## config.mk

```make
export PLATFORM = ihp-sg13g2
export DESIGN_NAME = cpu_sequencer_flat
export DESIGN_NICKNAME = d
export VERILOG_FILES = /design/src/rtl/cpu_sequencer_if.sv /design/src/rtl/cpu_sequencer.sv /design/src/flat_wrapper.sv
export SDC_FILE = /design/constraint.sdc
export NUM_CORES = 1
export LEC_CHECK = 0
export BUFFER_PORTS_ARGS = -buffer_cell sg13g2_buf_2
export CORE_ASPECT_RATIO = 1.25
export CORE_UTILIZATION = 44
export DETAILED_ROUTE_END_ITERATION = 10
export PLACE_DENSITY_LB_ADDON = 0.08
export SLEW_MARGIN = 20
export SYNTH_ARGS = -nofsm -noshare
export SYNTH_HDL_FRONTEND = slang
export SYNTH_SLANG_ARGS = --single-unit
```

## constraint.sdc

```tcl
create_clock -name clk -period 3.07 [get_ports clk]
set_clock_uncertainty 0.2 [all_clocks]
set_input_delay 0.1535 -clock clk [delete_from_list [all_inputs] [get_ports clk]]
set_output_delay 0.1535 -clock clk [all_outputs]
set_load 0.01 [all_outputs]
```

## src/rtl/cpu_sequencer_if.sv

```systemverilog
// Instruction-fetch and datapath-control bundle between the sequencer and the
// 8-bit CPU datapath (instruction memory, decode ROM, register file, data memory).
interface cpu_sequencer_if #(
    parameter int PC_WIDTH = 8
);
    logic [PC_WIDTH-1:0] imem_addr;
    logic                imem_req;
    logic                imem_valid;
    logic [15:0]         imem_data;
    logic [15:0]         inst;
    logic [2:0]          ctrl_flags;
    logic                reg_we;
    logic                mem_we;
    logic                mem_re;

    modport master (
        output imem_addr, imem_req, inst, reg_we, mem_we, mem_re,
        input  imem_valid, imem_data, ctrl_flags
    );

    modport slave (
        input  imem_addr, imem_req, inst, reg_we, mem_we, mem_re,
        output imem_valid, imem_data, ctrl_flags
    );
endinterface

```

## src/rtl/cpu_sequencer.sv

```systemverilog
// Multi-cycle fetch/execute sequencer: owns pc and instruction register, gates decode
// flags into one-cycle strobes, stops on HALT. Optional JMP opcode via CPU_SEQUENCER_JUMP_EN.
module cpu_sequencer #(
    parameter int PC_WIDTH = 8,
    parameter int RESET_PC = 0
) (
    input  logic                 clk,
    input  logic                 rst,
    input  logic                 run,
    cpu_sequencer_if.master      bus,
    output logic                 busy,
    output logic                 halted,
    output logic [15:0]          retired
);

    typedef enum logic [1:0] {
        ST_IDLE  = 2'd0,
        ST_FETCH = 2'd1,
        ST_EXEC  = 2'd2,
        ST_HALT  = 2'd3
    } state_t;

    localparam logic [3:0] OP_HALT = 4'hC;
    localparam logic [3:0] OP_JMP  = 4'hB;

    state_t              state_q, state_d;
    logic [PC_WIDTH-1:0] pc_q, pc_d;
    logic [15:0]         inst_q, inst_d;
    logic [15:0]         retired_q, retired_d;
    logic                reg_we_s;
    logic                mem_we_s;
    logic                mem_re_s;
    logic                is_halt_s;
    logic                is_jmp_s;
    logic                unused_s;

    assign is_halt_s = (inst_q[15:12] == OP_HALT);
    assign is_jmp_s  = (inst_q[15:12] == OP_JMP);
    // ldi selects the writeback source inside the datapath; the sequencer never needs it
    assign unused_s  = bus.ctrl_flags[0] ^ is_jmp_s;

    // State, program counter, instruction register and retire counter
    always_ff @(posedge clk) begin
        if (rst) begin
            state_q   <= ST_IDLE;
            pc_q      <= PC_WIDTH'(RESET_PC);
            inst_q    <= 16'h0000;
            retired_q <= 16'h0000;
        end else begin
            state_q   <= state_d;
            pc_q      <= pc_d;
            inst_q    <= inst_d;
            retired_q <= retired_d;
        end
    end

    // Next-state and strobe decode
    always_comb begin
        state_d   = state_q;
        pc_d      = pc_q;
        inst_d    = inst_q;
        retired_d = retired_q;
        reg_we_s  = 1'b0;
        mem_we_s  = 1'b0;
        mem_re_s  = 1'b0;
        case (state_q)
            ST_IDLE: begin
                if (run) begin
                    state_d = ST_FETCH;
                end else begin
                    state_d = ST_IDLE;
                end
            end
            ST_FETCH: begin
                if (bus.imem_valid) begin
                    inst_d  = bus.imem_data;
                    state_d = ST_EXEC;
                end else begin
                    state_d = ST_FETCH;
                end
            end
            ST_EXEC: begin
                retired_d = retired_q + 16'd1;
                if (is_halt_s) begin
                    state_d = ST_HALT;
                end
`ifdef CPU_SEQUENCER_JUMP_EN
                else if (is_jmp_s) begin
                    // Target is the 8-bit immediate, resized to the pc width
                    pc_d    = PC_WIDTH'(inst_q[7:0]);
                    state_d = ST_FETCH;
                end
`endif
                else begin
                    mem_we_s = bus.ctrl_flags[2];
                    mem_re_s = bus.ctrl_flags[1];
                    reg_we_s = ~bus.ctrl_flags[2];
                    pc_d     = pc_q + PC_WIDTH'(1'b1);
                    state_d  = ST_FETCH;
                end
            end
            ST_HALT: begin
                state_d = ST_HALT;
            end
            default: begin
                state_d = ST_IDLE;
            end
        endcase
    end

    assign bus.imem_addr = pc_q;
    assign bus.imem_req  = (state_q == ST_FETCH);
    assign bus.inst      = inst_q;
    assign bus.reg_we    = reg_we_s;
    assign bus.mem_we    = mem_we_s;
    assign bus.mem_re    = mem_re_s;
    assign busy          = (state_q == ST_FETCH) || (state_q == ST_EXEC);
    assign halted        = (state_q == ST_HALT);
    assign retired       = retired_q;

endmodule

```

## src/flat_wrapper.sv

```systemverilog
// flat-port wrapper written by rule: the top's interface ports become plain ports
module cpu_sequencer_flat 
#(
    parameter int PC_WIDTH = 8,
    parameter int RESET_PC = 0
)
  (clk, rst, run, busy, halted, retired, bus_imem_addr, bus_imem_req, bus_inst, bus_reg_we, bus_mem_we, bus_mem_re, bus_imem_valid, bus_imem_data, bus_ctrl_flags);
  cpu_sequencer_if #(.PC_WIDTH(PC_WIDTH)) bus_i ();
  input  logic clk;
  input  logic rst;
  input  logic run;
  output logic busy;
  output logic halted;
  output logic [15:0] retired;
  output wire logic [$bits(bus_i.imem_addr)-1:0] bus_imem_addr;
  output wire logic [$bits(bus_i.imem_req)-1:0] bus_imem_req;
  output wire logic [$bits(bus_i.inst)-1:0] bus_inst;
  output wire logic [$bits(bus_i.reg_we)-1:0] bus_reg_we;
  output wire logic [$bits(bus_i.mem_we)-1:0] bus_mem_we;
  output wire logic [$bits(bus_i.mem_re)-1:0] bus_mem_re;
  input wire logic [$bits(bus_i.imem_valid)-1:0] bus_imem_valid;
  input wire logic [$bits(bus_i.imem_data)-1:0] bus_imem_data;
  input wire logic [$bits(bus_i.ctrl_flags)-1:0] bus_ctrl_flags;
  assign bus_imem_addr = bus_i.imem_addr;
  assign bus_imem_req = bus_i.imem_req;
  assign bus_inst = bus_i.inst;
  assign bus_reg_we = bus_i.reg_we;
  assign bus_mem_we = bus_i.mem_we;
  assign bus_mem_re = bus_i.mem_re;
  assign bus_i.imem_valid = bus_imem_valid;
  assign bus_i.imem_data = bus_imem_data;
  assign bus_i.ctrl_flags = bus_ctrl_flags;
  cpu_sequencer #(.PC_WIDTH(PC_WIDTH), .RESET_PC(RESET_PC)) u_core (.clk(clk), .rst(rst), .run(run), .bus(bus_i), .busy(busy), .halted(halted), .retired(retired));
endmodule
```

# [Word level (Yosys, flattened, before mapping)]
# Cells that the tools add are included.
[totals] in_bits=23 register_bits=42 output_inout_bits=46
[op_classes] muxes=10 eq_ne=4 n_addsub=2 reduce_logical=4 bitwise=2
[op_table] operator="adder 16 x 1 -> 16 bit, second input constant" n=1
[op_table] operator="adder 8 x 1 -> 8 bit, second input constant" n=1
[op_table] operator="one-hot mux 2 bit (4 select lines)" n=1
[op_table] operator="2-to-1 mux 1 bit" n=7
[op_table] operator="equality test 2 bit, second input constant" n=2
[op_table] operator="equality test 4 bit, second input constant" n=1
[op_table] operator="2-to-1 mux 2 bit" n=2
[op_table] operator="AND reduction 2 bit" n=2
[op_table] operator="equality test 2 x 1 -> 1 bit, second input constant" n=1
[op_table] operator="zero test 2 bit" n=1
[op_table] operator="inverter 1 bit" n=2
[op_table] operator="logical OR 1 bit" n=1

# [Longest topological paths before layout]
[depth] depth_word=3 mapped_depth=6 depth_no_buf=4

# [Worst setup path after synthesis]
# No wires, ideal clock.
[synth_timing] kind="reg2reg" from="reg u_core.state_q[1]" to="reg u_core.retired_q[15] (netlist: u_core.retired[15])" setup_ns=0.122 path_slack_ns=1.841 period_less_slack_ns=1.229 required_time_ns=2.748 n_path_buf=1 arrival_time_ns=0.908 stages_incl_launch_ff=6 cell_sequence="dfrbpq_1 -> nor2b_2 -> buf_8 -> and4_1 -> and4_1 -> mux2_1"
[synth_via] elab_chain_cells=1
[synth_lines] item="from (decl)" line="cpu_sequencer.sv:26" text="state_t state_q, state_d;"
[synth_lines] item="from (signal assigned)" line="cpu_sequencer.sv:50" text="state_q <= state_d;"
[synth_lines] item="equality test 2 bit" line="cpu_sequencer.sv:66" text="case (state_q)"
[synth_lines] item="to (signal assigned)" line="cpu_sequencer.sv:53" text="retired_q <= retired_d;"
[synth_lines] item="to (decl)" line="cpu_sequencer.sv:29" text="logic [15:0] retired_q, retired_d;"
# No other way between the ends.
# A chain may end at the register's enable or synchronous reset.

# [Worst setup path after layout]
[layout_timing] from="reg u_core.inst_q[13] (netlist: u_core.bus.inst[13])" to="out bus_reg_we"
[layout_via] elab_chain_cells=3
[layout_lines] item="from (decl)" line="cpu_sequencer.sv:28" text="logic [15:0] inst_q, inst_d;"
[layout_lines] item="from (signal assigned)" line="cpu_sequencer.sv:52" text="inst_q <= inst_d;"
[layout_lines] item="equality test 4 bit" line="cpu_sequencer.sv:37" text="assign is_halt_s = (inst_q[15:12] == OP_HALT);"
[layout_lines] item="2-to-1 mux 1 bit" line="cpu_sequencer.sv:84" text="if (is_halt_s) begin"
[layout_lines] item="2-to-1 mux 1 bit" line="cpu_sequencer.sv:66"
[layout_lines] item="to (decl)" line="flat_wrapper.sv:18" text="output wire logic [$bits(bus_i.reg_we)-1:0] bus_reg_we;"
# No other way between the ends.

==> metrics <==
antenna-violating nets left=0; H-tree depth=3; r2r setup slk=1630 ps; placed cell count=331; starting density of the core=0.466; number of cell rows=26; TAP cells=0; fin crit period=1530 ps; Post-CTS Setup Inserts=0; Layout Area Growth over Synthesis=36.1%; Yosys cell types=26; die footprint=16300 um2; # clock sinks=42; WL final=7080 um; crit path max fanout=8; Die W=118 um; routed len/inst=19.3 um; synthesized area=3760 um2; # diodes=0; Top Usage Layer GRT=Metal2; pin count of the biggest net entering global routing=9; share of cells above drive strength 1=0.210; worst hold margin=101 ps; Max Fclk=654 MHz; first drt pass iteration count=4; reg2reg start=u_core.state_q[0]; pre-CTS setup slack=1640 ps; worst slew pin tran=402 ps; Worst setup EP type=output port; Final WS setup=1540 ps; die span in y=138 um; RSZ-0062 raised after global routing=no; HP Start=u_core.bus.inst[5]; nets=385; HP Class=reg -> reg; Flop pwr share=0.707; max cap viols=0; Critical path origin=u_core.bus.inst[13]; syn_area_per_cell=16.8 um2; Hold Path Cell Cnt=2; initial antenna violation count=0; post-route cell area=5110 um2; routability cong.=0.512; DR iter-0 viols=103; Metal2 Use GR=0.172; Int Power=0.904 mW; slowest CP cell=o21ai_1; Metal3 usage=0.0907; Skew-Pair Late Insertion Delay=230 ps; Max clock buf depth=2; first-pass GRT wire length=11500 um; core area=8070 um2; Metal4 Use GR=0; I/O Pins=69; Reg2Reg Depth=6; gr usage total=0.0633; DRC violations left=0; vias in the first global route=1906; sequential area share after synthesis=0.548; final hold vios=0; worst relative slew slack=0.839; Syn. warnings=1; Yosys top cell by area=dfrbpq_1; CTS tree=built; status=complete, no violations; hold path endpoint=u_core.bus.inst[5]; pwr dens=210 nW/um2; max-fanout violation count=0; CP startpoint kind=register; Detail Placement HPWL=5190 um; Core Util, Final=0.634; via count=1789; Synth area leaders=dfrbpq_1 (55%), nand2_1 (7.9%), a21oi_1 (6.3%), nor2_1 (4.1%), mux2_1 (3.4%); Setup Viol. Count Final=0; CP arrival=1170 ps; Req. time, crit path=2720 ps; kind of critical path=reg -> out; Layout Cells excl Fill=366; sw frac=0.156; Post-Synthesis Cells=223; Area after DPL=4620 um2; Combinational Power Share=0.069; CP max stage delay=260 ps; Switch Pwr=0.167 mW; TritonCTS Buffers=9; Critical R2R Capture=u_core.bus.inst[12]; Yosys top cell area share=0.548; worst-path cell chain=or2_1 > o21ai_1 > buf_1 > nor2_1 > buf_2; Tcrit/Tclk final=0.498; setup_tns=0 ps; flop and latch count out of synthesis=42; Design Power=1.07 mW; IO Port Bufs=67; total grt overflow=0; leakage power=211 nW; Max Transition Viols Final=0; via-per-instance ratio=4.89; Reg clk slew, reported paths=40 ps; Max VDD drop=0.00239 V; part of the power in the clock network=0.224; root buffer cell=buf_4
==> cells in the final DEF (no fill, tap or decap), drive strengths merged, types with 5 or more instances in the layout <==
cell / n
nor2: 21
o21ai: 11
nand3: 5
and2: 5
dfrbpq: 42
inv: 15
nand2: 41
or3: 5
nor2b: 8
tiehi: 42
a21oi: 26
buf: 88
xnor2: 5
dlygate4sd3: 20
nand4: 5
mux2: 7
==> synthesized netlist by cell type <==
cell type	n
a21oi_1	26
and2_1	5
and3_1	2
and4_1	4
buf_1	5
buf_2	4
buf_4	2
buf_8	1
dfrbpq_1	42
inv_1	9
mux2_1	7
nand2_1	41
nand3_1	5
nand3b_1	3
nand4_1	5
nor2_1	21
nor2b_1	7
nor2b_2	1
nor3_1	3
nor4_1	2
o21ai_1	11
or2_1	2
or3_1	5
tiehi	1
xnor2_1	5
xor2_1	4
==> area by class of cell <==
type	count	area, um2
Multi-Input combinational cell	159	1520
Inverter	9	49.0
Sequential cell	42	2060
Timing Repair Buffer	99	1020
Clock buffer	9	131
Clock inverter	6	32.7
Fill cell	429	2950
Tie cell	42	305
==> power by group through the flow <==
stage	Sequential, mW	Clock (mW)	Combinational (mW)
5_1_grt	0.757	0.278	0.0826
3_5_place_dp	0.768	0	0.0572
4_1_cts	0.757	0.252	0.0736
3_3_place_gp	0.768	0	0.0567
6_report	0.758	0.240	0.0738
2_1_floorplan	0.769	0	0.0302
==> flip-flops by register name, summed over array words and instances, names as in the netlist <==
signal,cells
u_core.bus.imem_addr,8
u_core.retired,16
u_core.state_q,2
u_core.bus.inst,16
==> repair_timing <==
| action | CTS | global route |
|---|---|---|
| endpoints found under the hold margin | 22 | 0 |
| resized for setup | 0 | 0 |
| hold buffers | 20 | 0 |
| setup endpoints to repair | 0 | 0 |
==> worst max-delay path by stage <==
stage,end,slack [ps],cells past startpoint
4_1_cts,bus_reg_we,1490,5
6_report,bus_reg_we,1540,5
2_1_floorplan,u_core.retired[15],1840,5
3_3_place_gp,u_core.bus.inst[9],1630,6
3_5_place_dp,u_core.retired[15],1640,5
5_1_grt,bus_reg_we,1400,5
==> per-layer routing <==
| metal | wire length (um) | up-vias |
|---|---|---|
| Metal5 | 0 | - |
| Metal4 | 101 | 0 |
| Metal3 | 2850 | 7 |
| Metal2 | 4130 | 763 |
| Metal1 | - | 1019 |
==> cell families after synthesis <==
group / after synthesis / synth area share
buffers and inverters: 21 / 0.0464
DFF: 42 / 0.548
other: 1 / 0.00193
muxes: 7 / 0.0338
and+or+nand+nor: 106 / 0.246
xor gates and xnor gates: 9 / 0.0348
AOI/OAI and AO/OA: 37 / 0.0894
==> critical path, delay by kind of cell, from the launching register on <==
family / cells / cell delay [ps]
DFF: 1 / 200
and+or+nand+nor: 2 / 180
buffers and inverters: 2 / 310
AOI/OAI and AO/OA: 1 / 260
(Power assumes the default switching activity.)
